[src/rtl/prio_encoder_8to3_q.sv]
// Queued 8-to-3 priority encoder: latches request pulses into a pending register and serves them as codes over valid/ready.
// Optional merge-overflow flag (ovf_clr/ovf_out) is built in when PRIO_ENC_OVF_EN is defined.
module prio_encoder_8to3_q #(
  parameter int PRIO_HIGH = 1
) (
  input  logic       clk,
  input  logic       rst_n,
  input  logic [7:0] req_in,
  input  logic       ready_in,
`ifdef PRIO_ENC_OVF_EN
  input  logic       ovf_clr,
  output logic       ovf_out,
`endif
  output logic [2:0] code_out,
  output logic       valid_out,
  output logic [7:0] pending_out,
  output logic       any_pending
);

  function automatic logic [2:0] enc_hi(input logic [7:0] p);
    logic [2:0] idx;
    casez (p)
      8'b1???_????: idx = 3'd7;
      8'b01??_????: idx = 3'd6;
      8'b001?_????: idx = 3'd5;
      8'b0001_????: idx = 3'd4;
      8'b0000_1???: idx = 3'd3;
      8'b0000_01??: idx = 3'd2;
      8'b0000_001?: idx = 3'd1;
      8'b0000_0001: idx = 3'd0;
      default:      idx = 3'd0;
    endcase
    return idx;
  endfunction

  function automatic logic [2:0] enc_lo(input logic [7:0] p);
    logic [2:0] idx;
    casez (p)
      8'b????_???1: idx = 3'd0;
      8'b????_??10: idx = 3'd1;
      8'b????_?100: idx = 3'd2;
      8'b????_1000: idx = 3'd3;
      8'b???1_0000: idx = 3'd4;
      8'b??10_0000: idx = 3'd5;
      8'b?100_0000: idx = 3'd6;
      8'b1000_0000: idx = 3'd7;
      default:      idx = 3'd0;
    endcase
    return idx;
  endfunction

  logic [7:0] pending_q, pending_d;
  logic [2:0] code_q, code_d;
  logic       valid_q, valid_d;
  logic       any_q, any_d;
  logic       load_s;
  logic       has_s;
  logic [2:0] sel_idx_s;
  logic [7:0] load_mask_s;
`ifdef PRIO_ENC_OVF_EN
  logic       ovf_q, ovf_d;
`endif

  // Selection looks only at the registered pending set, never at req_in.
  always_comb begin
    load_s    = ~valid_q | ready_in;
    has_s     = (pending_q != 8'd0);
    sel_idx_s = (PRIO_HIGH != 0) ? enc_hi(pending_q) : enc_lo(pending_q);
    if (load_s && has_s) begin
      load_mask_s = 8'd1 << sel_idx_s;
    end else begin
      load_mask_s = 8'd0;
    end
  end

  // Next-state: a request on the bit being loaded re-pends it (set wins).
  always_comb begin
    pending_d = (pending_q & ~load_mask_s) | req_in;
    any_d     = (pending_d != 8'd0);
    code_d    = code_q;
    valid_d   = valid_q;
    if (load_s) begin
      valid_d = has_s;
      if (has_s) begin
        code_d = sel_idx_s;
      end else begin
        code_d = code_q;
      end
    end else begin
      valid_d = valid_q;
    end
  end

`ifdef PRIO_ENC_OVF_EN
  // Sticky merge flag; a new merge on the clearing edge keeps it set.
  always_comb begin
    if ((req_in & pending_q & ~load_mask_s) != 8'd0) begin
      ovf_d = 1'b1;
    end else if (ovf_clr) begin
      ovf_d = 1'b0;
    end else begin
      ovf_d = ovf_q;
    end
  end

  // Overflow flag register.
  always_ff @(posedge clk or negedge rst_n) begin
    if (!rst_n) begin
      ovf_q <= 1'b0;
    end else begin
      ovf_q <= ovf_d;
    end
  end

  assign ovf_out = ovf_q;
`endif

  // Pending set and output code register; reset drops any code in flight.
  always_ff @(posedge clk or negedge rst_n) begin
    if (!rst_n) begin
      pending_q <= 8'd0;
      code_q    <= 3'd0;
      valid_q   <= 1'b0;
      any_q     <= 1'b0;
    end else begin
      pending_q <= pending_d;
      code_q    <= code_d;
      valid_q   <= valid_d;
      any_q     <= any_d;
    end
  end

  assign code_out    = code_q;
  assign valid_out   = valid_q;
  assign pending_out = pending_q;
  assign any_pending = any_q;

endmodule

[config.mk]
export PLATFORM = asap7
export DESIGN_NAME = prio_encoder_8to3_q
export DESIGN_NICKNAME = d
export VERILOG_FILES = /design/src/rtl/prio_encoder_8to3_q.sv
export SDC_FILE = /design/constraint.sdc
export NUM_CORES = 1
export LEC_CHECK = 0
export BUFFER_PORTS_ARGS = -buffer_cell BUFx2_ASAP7_75t_R
export CELL_PAD_IN_SITES_DETAIL_PLACEMENT = 1
export CELL_PAD_IN_SITES_GLOBAL_PLACEMENT = 2
export CORE_UTILIZATION = 31
export CORNER = TC
export DETAILED_ROUTE_END_ITERATION = 8
export GPL_TIMING_DRIVEN = 0
export PLACE_DENSITY_LB_ADDON = 0.25
export SLEW_MARGIN = 10
export SYNTH_ARGS = -nofsm -noshare
export SYNTH_HDL_FRONTEND = slang
export SYNTH_SLANG_ARGS = --single-unit
[constraint.sdc]
# times in ps, capacitances in fF
create_clock -name clk -period 320 [get_ports clk]
set_clock_uncertainty 20 [all_clocks]
set_input_delay 64 -clock clk [delete_from_list [all_inputs] [get_ports clk]]
set_output_delay 64 -clock clk [all_outputs]
set_load 2 [all_outputs]
[asap7_excerpts/config.mk]
# Excerpt of asap7/config.mk
# The design's config.mk overrides what is set with ?=.
export DONT_USE_CELLS          = *x1p*_ASAP7* *xp*_ASAP7*
export DONT_USE_CELLS          += SDF* ICG*
export IO_PLACER_H             ?= M4
export IO_PLACER_V             ?= M5
export PLACE_DENSITY ?= 0.60
export MIN_ROUTING_LAYER       ?= M2
export MIN_CLK_ROUTING_LAYER   ?= M4
export MAX_ROUTING_LAYER       ?= M7
[asap7_excerpts/tech.lef]
# Excerpt of asap7/lef/asap7_tech_1x_201209.lef
LAYER M2
  TYPE ROUTING ;
  DIRECTION HORIZONTAL ;
  WIDTH 0.018 ;
  PITCH 0.045 0.036 ;
END M2
LAYER M3
  TYPE ROUTING ;
  DIRECTION VERTICAL ;
  PITCH 0.036 ;
  WIDTH 0.018 ;
END M3
LAYER M4
  TYPE ROUTING ;
  DIRECTION HORIZONTAL ;
  PITCH 0.048 ;
  WIDTH 0.024 ;
END M4
LAYER M5
  TYPE ROUTING ;
  DIRECTION VERTICAL ;
  PITCH 0.048 ;
  WIDTH 0.024 ;
END M5
LAYER M6
  TYPE ROUTING ;
  DIRECTION HORIZONTAL ;
  PITCH 0.064 ;
  WIDTH 0.032 ;
END M6
LAYER M7
  TYPE ROUTING ;
  DIRECTION VERTICAL ;
  PITCH 0.064 ;
  WIDTH 0.032 ;
  TYPE ROUTING ;
  DIRECTION VERTICAL ;
END M7
# Excerpt of asap7/lef/asap7sc7p5t_28_R_1x_220121a.lef
SITE asap7sc7p5t
  CLASS CORE ;
  SIZE 0.054 BY 0.270 ;
END asap7sc7p5t
[asap7_excerpts/setRC.tcl]
# Excerpt of asap7/setRC.tcl
# kohm/um and fF/um, for estimates until the routed wires are extracted.
set_layer_rc -layer M2 -resistance 4.62311E-02 -capacitance 1.84542E-01
set_layer_rc -layer M3 -resistance 3.63251E-02 -capacitance 1.53955E-01
set_layer_rc -layer M4 -resistance 2.03083E-02 -capacitance 1.89434E-01
set_layer_rc -layer M5 -resistance 1.93005E-02 -capacitance 1.71593E-01
set_layer_rc -layer M6 -resistance 1.18619E-02 -capacitance 1.76146E-01
set_layer_rc -layer M7 -resistance 1.25311E-02 -capacitance 1.47030E-01
set_wire_rc -signal -resistance 3.23151E-02 -capacitance 1.73323E-01
set_wire_rc -clock -resistance 5.13971E-02 -capacitance 1.44549E-01
[asap7_excerpts/cells.lib]
/* Excerpt of the cell library that the flow read, with its values unchanged. It holds, for a
   selection of cell families, the type with the most instances after synthesis (run 1). Some cells
   of the worst setup path after layout (run 1) are included. Delay tables are given for some arcs
   of that path. Units and nominal conditions, the same in each file, are given once. Everything
   else is left out. */
/* asap7/lib/NLDM/asap7sc7p5t_AO_RVT_TT_nldm_211120.lib.gz */
library (asap7sc7p5t_AO_RVT_TT_nldm_211120) {
  delay_model : table_lookup;
  capacitive_load_unit (1,ff);
  leakage_power_unit : "1pW";
  time_unit : "1ps";
  voltage_unit : "1V";
  nom_temperature : 25;
  nom_voltage : 0.7;
  operating_conditions (PVT_0P7V_25C) {
    process : 1;
    temperature : 25;
    voltage : 0.7;
  }
  lu_table_template (delay_template_7x7_x1) {
    variable_1 : input_net_transition;
    variable_2 : total_output_net_capacitance;
  }
  cell (AO21x1_ASAP7_75t_R) {
    area : 0.08748;
    leakage_power () {
      value : 121.333;
    }
    pin (Y) {
      direction : output;
      function : "(A1 * A2) + (B)";
      max_capacitance : 46.08;
    }
    pin (A1) {
      direction : input;
      capacitance : 0.556025;
    }
    pin (A2) {
      direction : input;
      capacitance : 0.57002;
    }
    pin (B) {
      direction : input;
      capacitance : 0.570737;
    }
  }
  cell (AOI21x1_ASAP7_75t_R) {
    area : 0.11664;
    pin (Y) {
      direction : output;
      function : "(!A1 * !B) + (!A2 * !B)";
      max_capacitance : 23.04;
      timing () {
        related_pin : "A1";
        timing_sense : negative_unate;
        timing_type : combinational;
        cell_fall (delay_template_7x7_x1) {
          index_1 ("5, 10, 20, 40, 80, 160, 320");
          index_2 ("0.36, 0.72, 1.44, 2.88, 5.76, 11.52, 23.04");
          values ( \
            "6.9247, 8.00895, 10.1289, 14.2799, 22.5099, 38.838, 71.5147", \
            "8.50124, 9.59464, 11.6793, 15.8575, 24.0835, 40.409, 73.1227", \
            "10.8871, 12.3065, 14.8763, 19.2206, 27.3657, 43.7184, 76.4218", \
            "13.9507, 15.9235, 19.3821, 25.0564, 34.2292, 50.5157, 82.9706", \
            "17.9599, 20.5863, 25.2465, 32.6864, 45.0458, 64.0724, 96.4819", \
            "23.1879, 26.6457, 32.806, 42.8356, 59.5936, 84.6131, 123.871", \
            "29.6373, 34.2868, 42.3219, 55.9951, 78.002, 112.476, 164.129" \
          );
        }
      }
    }
    pin (A1) {
      direction : input;
      capacitance : 1.11252;
    }
    pin (A2) {
      direction : input;
      capacitance : 0.963289;
    }
    pin (B) {
      direction : input;
      capacitance : 1.13437;
    }
  }
}
/* asap7/lib/NLDM/asap7sc7p5t_INVBUF_RVT_TT_nldm_220122.lib.gz */
library (asap7sc7p5t_INVBUF_RVT_TT_nldm_211120) {
  cell (INVx1_ASAP7_75t_R) {
    area : 0.04374;
    leakage_power () {
      value : 51.1588;
    }
    pin (Y) {
      direction : output;
      function : "!A";
      max_capacitance : 46.08;
    }
    pin (A) {
      direction : input;
      capacitance : 0.619928;
    }
  }
}
/* asap7/lib/NLDM/asap7sc7p5t_SEQ_RVT_TT_nldm_220123.lib */
library (asap7sc7p5t_SEQ_RVT_TT_nldm_220123) {
  cell (DFFASRHQNx1_ASAP7_75t_R) {
    area : 0.37908;
    leakage_power () {
      value : 288.555;
    }
    pin (QN) {
      direction : output;
      function : "IQN";
      max_capacitance : 46.08;
    }
    pin (CLK) {
      direction : input;
      capacitance : 0.462899;
    }
    pin (D) {
      direction : input;
      capacitance : 0.561679;
    }
    pin (RESETN) {
      direction : input;
      capacitance : 0.73979;
    }
    pin (SETN) {
      direction : input;
      capacitance : 1.07945;
    }
    ff (IQN,IQNN) {
      clear : "!SETN";
      clocked_on : "CLK";
      next_state : "!D";
      preset : "!RESETN";
    }
  }
}
/* asap7/lib/NLDM/asap7sc7p5t_SIMPLE_RVT_TT_nldm_211120.lib.gz */
library (asap7sc7p5t_SIMPLE_RVT_TT_nldm_211120) {
  lu_table_template (delay_template_7x7_x1) {
    variable_1 : input_net_transition;
    variable_2 : total_output_net_capacitance;
  }
  cell (AND4x2_ASAP7_75t_R) {
    area : 0.11664;
    pin (Y) {
      direction : output;
      function : "(A * B * C * D)";
      max_capacitance : 92.16;
      timing () {
        related_pin : "A";
        timing_sense : positive_unate;
        timing_type : combinational;
        cell_rise (delay_template_7x7_x1) {
          index_1 ("5, 10, 20, 40, 80, 160, 320");
          index_2 ("1.44, 2.88, 5.76, 11.52, 23.04, 46.08, 92.16");
          values ( \
            "32.781, 37.4793, 45.1791, 58.1731, 81.8767, 127.812, 219.11", \
            "33.7858, 38.5448, 46.2172, 59.23, 82.975, 128.907, 220.199", \
            "36.3414, 41.0881, 48.7521, 61.7787, 85.5139, 131.456, 222.754", \
            "42.2259, 46.9299, 54.574, 67.6223, 91.3509, 137.3, 228.606", \
            "51.1728, 55.9796, 63.7898, 76.9806, 100.775, 146.751, 238.056", \
            "64.2386, 69.2081, 76.9927, 90.1852, 114.16, 160.396, 251.738", \
            "82.1692, 87.5364, 95.6727, 108.818, 132.772, 179.23, 271.212" \
          );
        }
      }
    }
    pin (A) {
      direction : input;
      capacitance : 0.594102;
    }
    pin (B) {
      direction : input;
      capacitance : 0.551155;
    }
    pin (C) {
      direction : input;
      capacitance : 0.548683;
    }
    pin (D) {
      direction : input;
      capacitance : 0.565816;
    }
  }
  cell (OR5x1_ASAP7_75t_R) {
    area : 0.11664;
    pin (Y) {
      direction : output;
      function : "(A) + (B) + (C) + (D) + (E)";
      max_capacitance : 46.08;
      timing () {
        related_pin : "E";
        timing_sense : positive_unate;
        timing_type : combinational;
        cell_fall (delay_template_7x7_x1) {
          index_1 ("5, 10, 20, 40, 80, 160, 320");
          index_2 ("0.72, 1.44, 2.88, 5.76, 11.52, 23.04, 46.08");
          values ( \
            "45.4282, 49.9858, 57.2298, 69.0952, 89.6148, 127.793, 202.651", \
            "46.5301, 51.051, 58.3369, 70.1981, 90.7104, 128.885, 203.747", \
            "48.4148, 52.9409, 60.2208, 72.0801, 92.6114, 130.787, 205.631", \
            "51.6454, 56.1852, 63.4548, 75.3126, 95.836, 134.026, 208.878", \
            "56.4926, 61.1164, 68.4875, 80.4544, 101.062, 139.182, 214.048", \
            "62.7173, 67.5539, 75.1443, 87.3886, 108.389, 146.953, 221.826", \
            "71.0968, 76.2651, 84.3625, 97.1768, 118.579, 157.382, 232.573" \
          );
        }
      }
    }
    pin (A) {
      direction : input;
      capacitance : 0.516661;
    }
    pin (B) {
      direction : input;
      capacitance : 0.469667;
    }
    pin (C) {
      direction : input;
      capacitance : 0.468006;
    }
    pin (D) {
      direction : input;
      capacitance : 0.468636;
    }
    pin (E) {
      direction : input;
      capacitance : 0.505944;
    }
  }
}
# The excerpt's cells in the synthesized netlist (run 1)
[synth_cell_usage]
columns = ["lib_cell", "n", "area_um2"]
rows = [
  ["INVx1", 18, 0.787],
  ["DFFASRHQNx1", 13, 4.928],
  ["AO21x1", 5, 0.437],
  ["OR5x1", 3, 0.350],
  ["AOI21x1", 2, 0.233],
  ["AND4x2", 1, 0.117],
  ["other types (13)", 27, 2.712],
  ["total", 69, 9.564],
]

# Cell delays on the worst setup path of the routed design (run 1)
# Extracted parasitics: loads include the wires, and delays are computed at the effective capacitance, not at the whole load.
[layout_path_start]
kind = "register to register"
launch_clk_at_ps = 41.3
[layout_path_arcs]
columns = ["lib_cell", "pins", "edge_in_out", "wire_delay_in_ps", "input_slew_ps", "fanout", "load_fF", "arc_delay_ps"]
rows = [
  ["DFFASRHQNx1", "CLK->QN", "rise->rise", 0.0, 23.2, 5, 4.56, 79.1],
  ["AND4x2", "A->Y", "rise->rise", 0.2, 55.4, 7, 5.88, 57.9],
  ["AOI21x1", "A1->Y", "rise->fall", 0.9, 38.0, 2, 1.18, 17.7],
  ["OR5x1", "C->Y", "fall->fall", 0.1, 19.2, 1, 0.89, 47.0],
  ["OR5x1", "E->Y", "fall->fall", 0.1, 17.2, 1, 0.62, 47.2],
]
[layout_path_end]
t_arrival_ps = 291.6
required_ps = 336.5
slack_ps = 44.9

==> results.sh, run 1 <==
export IMPL_ant_nets=0
export IMPL_die_height_um=7.55
export IMPL_critPathSlowestCell="DFFASRHQNx1"
export IMPL_path_cells="AND4x2 -> AOI21x1 -> OR5x1 -> OR5x1"
export IMPL_area_growth_pct=39.0
export IMPL_fillers=207
export IMPL_grt_pass1_wl_um=344
export IMPL_multi_input_area_um2=3.81
export IMPL_synth_seq_area_share_pct=51.5
export IMPL_timing_final_ws_setup_ps=44.9
export IMPL_cts_reportedPaths_clkPinSlew_ps=24
export IMPL_busiest_layer="M2"
export IMPL_die_area_um2=57.1
export IMPL_cts_tree="done"
export IMPL_port_buffers=23
export IMPL_postCtsSetupRepairBufs=0
export IMPL_use_m2_pct=9.59
export IMPL_cp_start_kind="flip-flop"
export IMPL_die_x_um=7.55
export IMPL_hpwl_um=167
export IMPL_synth_warnings=1
export IMPL_cts_buffer_depth=2
export IMPL_fp_coreArea_um2=29.7
export IMPL_crit_fanout=7
export IMPL_grt_max_degree=14
export IMPL_total_leakage_power_uw=0.00963
export IMPL_pre_cts_slack_ps=47.6
export IMPL_place_gp_congestion=0.480
export IMPL_rsz0062_at_grt="false"
export IMPL_layout_commonest_cell="BUFx2"
export IMPL_cts_root_buf="BUFx2"
export IMPL_cp_arrival_ps=292
export IMPL_totalWireLength_um=197
export IMPL_antennaDiodeCount=0
export IMPL_irDropWorstVdd_mv=3.31
export IMPL_synth_distinct_cells=19
export IMPL_fin_crit_ps=275
export IMPL_initial_core_util_pct=32.2
export IMPL_regArea_um2=4.93
export IMPL_yosys_register_bits=13
export IMPL_rr_startpoint="pending_out[5]$_DFF_PN0_"
export IMPL_synthCells=69
export IMPL_drtIter0Drc=8
export IMPL_drt_pass1_iter_count=2
export IMPL_fmax_mhz=3640
export IMPL_hold_path_class="in2async"
export IMPL_overflow=0
export IMPL_synth_area_um2=9.56
export IMPL_crit_buf_inv=0
export IMPL_status="complete, no violations"
export IMPL_crit_path_frequent_cell="OR5x1"
export IMPL_route_detailed_drc=0
export IMPL_setup_viol=0
export IMPL_fp_row_count=20
export IMPL_layout_common_cells="28 x BUFx2, 18 x INVx1, 13 x DFFASRHQNx1, 13 x TIEHIx1"
export IMPL_cts_sinks=13
export IMPL_slew_violations=0
export IMPL_power_per_cell_area_nw_per_um2=6410
export IMPL_tightest_slew_ps=59.7
export IMPL_crit_start="pending_out[5]$_DFF_PN0_"
export IMPL_fin_tns_setup_ps=0
export IMPL_io_pins=24
export IMPL_h_tree_depth=1
export IMPL_hold_ws_ps=15.7
export IMPL_cp_required_ps=337
export IMPL_syn_avg_cell_area_um2=0.139
export IMPL_grt_use_total_pct=4.85
export IMPL_cts_buffers=3
export IMPL_routed_via_density=4.91
export IMPL_layout_drive_gt1_share_pct=36.7
export IMPL_m4_usage_pct=2.16
export IMPL_critPathTopFamily="simple AND/OR/NAND/NOR gates"
export IMPL_cap_violations=0
export IMPL_slew_headroom_pct=81.3
export IMPL_insertion_delay_ps=42
export IMPL_use_m3_pct=9.23
export IMPL_cp_slowest_stage_delay_ps=79
export IMPL_worstSetupPathType="reg2reg"
export IMPL_finalHoldViolations=0
export IMPL_routedWlPerCell_um=1.32
export IMPL_grt_pass1_vias=813
export IMPL_end_kind="flip-flop"
export IMPL_final_period_utilization_pct=86.0
export IMPL_layout_nets=121
export IMPL_vias=732
flip-flops by register name, indices dropped and copies added, names as in the netlist:
| signal | flops |
|---|---|
| any_pending | 1 |
| code_out | 3 |
| pending_out | 8 |
| valid_out | 1 |
where the power goes:
part / internal (µW) / switching (µW) / total (µW)
Clock: 12.7 / 15.5 / 28.2
Combinational: 5.68 / 7.34 / 13.0
Sequential: 42.7 / 1.24 / 44.0
synth_stat cells, drive strengths merged:
master | number | area [µm²]
AND2 | 1 | 0.0875
AO21 | 6 | 0.539
AND3 | 1 | 0.0875
DFFASRHQN | 13 | 4.93
OA211 | 3 | 0.350
AOI21 | 2 | 0.233
OA21 | 2 | 0.204
AO221 | 1 | 0.146
OAI21 | 4 | 0.467
OR5 | 3 | 0.350
TIEHI | 1 | 0.0437
INV | 18 | 0.787
NOR2 | 1 | 0.0875
MAJ | 1 | 0.131
OR2 | 3 | 0.262
NAND2 | 5 | 0.437
AND4 | 4 | 0.423
repair_timing:
item / 4_1_cts / 5_1_grt
hold buffers: 0 / 1
endpoints found under the hold margin: 0 / 8
gates resized for setup: 0 / 0
worst paths after layout:
path	end	slack, ps	cells past startpoint
worst min-delay path	any_pending$_DFF_PN0_	16	2
max in group asynchronous	pending_out[7]$_DFF_PN0_	246	2
worst max register to register	any_pending$_DFF_PN0_	45	4
worst max-delay path	any_pending$_DFF_PN0_	45	4
worst min register to register	pending_out[0]$_DFF_PN0_	43	1
min in group clk	pending_out[0]$_DFF_PN0_	17	3
through the flow:
step | total power (µW) | instances | util (%) | instance area (µm²)
floorplan | 52.7 | 81 | - | 10.1
global placement | 58.1 | 144 | 43.5 | 12.9
detailed placement | 58.2 | 144 | 43.5 | 12.9
CTS | 85.9 | 148 | 44.5 | 13.2
global route | 88.4 | 149 | 44.7 | 13.3
finish | 85.2 | 149 | 44.7 | 13.3
worst register-to-register path, stage by stage, from the launching register on:
cell         delay, ps
DFFASRHQNx1         79
AND4x2              58
AOI21x1             19
OR5x1               47
OR5x1               47
layer usage:
| metal | wire length, µm | share of wire (%) |
|---|---|---|
| M2 | 73 | 37 |
| M3 | 95 | 48 |
| M4 | 15 | 7.6 |
| M5 | 13 | 6.6 |
| M6 | 0 | 0 |
| M7 | 0 | 0 |
final cells by class:
| class | instances | area share (%) |
|---|---|---|
| multi-input combinational | 37 | 28.6 |
| sequential | 13 | 37.1 |
| clock buffer | 4 | 2.19 |
| tie | 13 | 4.28 |
| tap | 40 | 8.77 |
| timing repair buffer | 24 | 13.2 |
| inverter | 18 | 5.92 |
cells by family after synthesis:
logic type	count (synthesis)	share of synthesized area (%)
compound gates	18	20.3
flops	13	51.5
other cells	1	0.457
simple gates	18	18.1
fa+ha+maj	1	1.37
buf+inv	18	8.23
Note: power is estimated with default switching activity, not from simulation.
==> run 2, diff against run 1 <==
--- a/config.mk
+++ b/config.mk
@@ -8,6 +8,7 @@
 export BUFFER_PORTS_ARGS = -buffer_cell BUFx2_ASAP7_75t_R
 export CELL_PAD_IN_SITES_DETAIL_PLACEMENT = 1
 export CELL_PAD_IN_SITES_GLOBAL_PLACEMENT = 2
+export CORE_ASPECT_RATIO = 1.5
 export CORE_UTILIZATION = 31
 export CORNER = TC
 export DETAILED_ROUTE_END_ITERATION = 8
==> run 2 against run 1 <==
Compared with the run above:
- final cell count increased by 5.4%
- die area increased by 0.81%
- combinational power about the same
- first-iteration DRC count decreased by 88%
- sequential share of layout area decreased by 0.99 points
- largest cell class unchanged
- non-clock buffer count unchanged
- design area increased by 2.7%
- critical path type unchanged
- clock power increased by 38%
- critical endpoint unchanged
==> results.sh, run 2 (synthesis results as in run 1) <==
export IMPL_final_period_utilization_pct=85.9
export IMPL_slew_headroom_pct=81.6
export IMPL_h_tree_depth=1
export IMPL_grt_pass1_vias=781
export IMPL_place_area_um2=13.2
export IMPL_dpl_cell_count=152
export IMPL_fmax_mhz=3640
export IMPL_grt_max_degree=14
export IMPL_layout_drive_gt1_share_pct=36.7
export IMPL_place_gp_congestion=0.514
export IMPL_fin_tns_setup_ps=0
export IMPL_layout_nets=121
export IMPL_instances_no_fill=157
export IMPL_insertion_delay_ps=42
export IMPL_vias=762
export IMPL_layout_common_cells="27 x BUFx2, 18 x INVx1, 13 x DFFASRHQNx1, 13 x TIEHIx1"
export IMPL_routed_via_density=4.85
export IMPL_cts_root_buf="BUFx2"
export IMPL_route_detailed_drc=0
export IMPL_power_per_cell_area_nw_per_um2=7020
export IMPL_cts_tree="done"
export IMPL_worstSetupPathType="reg2reg"
export IMPL_totalWireLength_um=208
export IMPL_wl_m2_um=72
export IMPL_cp_arrival_ps=295
export IMPL_drtIter0Drc=1
export IMPL_end_kind="flip-flop"
export IMPL_initial_core_util_pct=32.9
export IMPL_cap_violations=0
export IMPL_total_leakage_power_uw=0.00987
export IMPL_io_pins=24
export IMPL_cts_sinks=13
export IMPL_routedWlPerCell_um=1.32
export IMPL_fp_coreArea_um2=29.0
export IMPL_ctsResizeCount=0
export IMPL_status="complete, no violations"
export IMPL_die_height_um=8.80
export IMPL_cts_buffer_depth=2
export IMPL_final_design_area_no_fill_um2=13.7
export IMPL_route_m4_wl_um=13
export IMPL_rsz0062_at_grt="false"
export IMPL_overflow=0
export IMPL_hold_ws_ps=15.1
export IMPL_grt_pass1_wl_um=334
export IMPL_finalHoldViolations=0
export IMPL_rr_startpoint="pending_out[5]$_DFF_PN0_"
export IMPL_area_growth_pct=42.8
export IMPL_largest_register_ffs=8
export IMPL_fin_util_pct=47.0
export IMPL_crit_fanout=7
export IMPL_rrSetupSlack_ps=45
export IMPL_irDropWorstVdd_mv=2.17
export IMPL_slew_violations=0
export IMPL_hold_path_class="in2async"
export IMPL_grt_use_total_pct=4.77
export IMPL_fp_row_count=24
export IMPL_die_area_um2=57.5
export IMPL_cts_reportedPaths_clkPinSlew_ps=26
export IMPL_layout_commonest_cell="BUFx2"
export IMPL_die_x_um=6.54
export IMPL_drt_pass1_iter_count=2
export IMPL_cp_required_ps=340
export IMPL_ant_nets=0
export IMPL_antennaDiodeCount=0
export IMPL_r2r_end="any_pending$_DFF_PN0_"
export IMPL_hpwl_um=177
export IMPL_port_buffers=23
export IMPL_rr_worst_depth=4
export IMPL_cp_start_kind="flip-flop"
export IMPL_setup_viol=0
export IMPL_dr_wl_m3_um=111
export IMPL_tightest_slew_ps=58.7
export IMPL_cts_buffers=3
export IMPL_fin_crit_ps=275
run 2: cell count changes in the layout (fill, tap and decap cells not counted):
| cell | delta |
|---|---|
| BUFx10 | +1 |
| BUFx2 | -1 |
run 2: power by group:
part	internal, µW	switching [µW]	total, µW
clock network	22.6	16.2	38.8
registers	42.7	1.27	44.0
logic	5.68	7.41	13.1
total	71.0	24.8	95.9
run 2: layout make-up:
type                    instances  area, µm²
repair buffers                 24       1.75
fillers                       227       15.4
well taps                      48       1.40
inverters                      18      0.787
flip-flops and latches         13       4.93
multi-input cells              37       3.81
tie cells                      13      0.569
clock buffers                   4      0.423
run 2: how the worst max path moves through the flow:
stage / startpoint / endpoint / cells after the start
global route: pending_out[5]$_DFF_PN0_ / any_pending$_DFF_PN0_ / 4
CTS: pending_out[5]$_DFF_PN0_ / any_pending$_DFF_PN0_ / 4
global placement: ready_in / any_pending$_DFF_PN0_ / 5
floorplan: pending_out[5]$_DFF_PN0_ / any_pending$_DFF_PN0_ / 4
detailed placement: ready_in / any_pending$_DFF_PN0_ / 5
finish: pending_out[5]$_DFF_PN0_ / any_pending$_DFF_PN0_ / 4
run 2: through the flow:
stage          worst slack [ps]  power (µW)
5_1_grt                    37.0        98.9
3_5_place_dp               47.0        58.2
3_3_place_gp               47.0        58.0
6_report                   45.1        95.9
2_1_floorplan              60.6        52.7
4_1_cts                    43.7        96.6
run 2: worst max-delay path: stages, from the launching register on:
cell,delay (ps)
DFFASRHQNx1,81
AND4x2,58
AOI21x1,18
OR5x1,47
OR5x1,47
run 2: routing by layer:
layer | up-vias | track usage [%] | part of all wire (%)
M1 | 296 | - | -
M2 | 416 | 8.23 | 35
M3 | 37 | 10.4 | 53
M4 | 13 | 1.86 | 6.3
M5 | 0 | 2.57 | 4.8
M6 | 0 | 0 | 0
M7 | - | 0 | 0
run 2: what timing repair did:
action,in CTS,in global routing
hold buffers,1,0
endpoints found under the setup margin,0,0
setup buffers,0,0
endpoints found under the hold margin,7,0
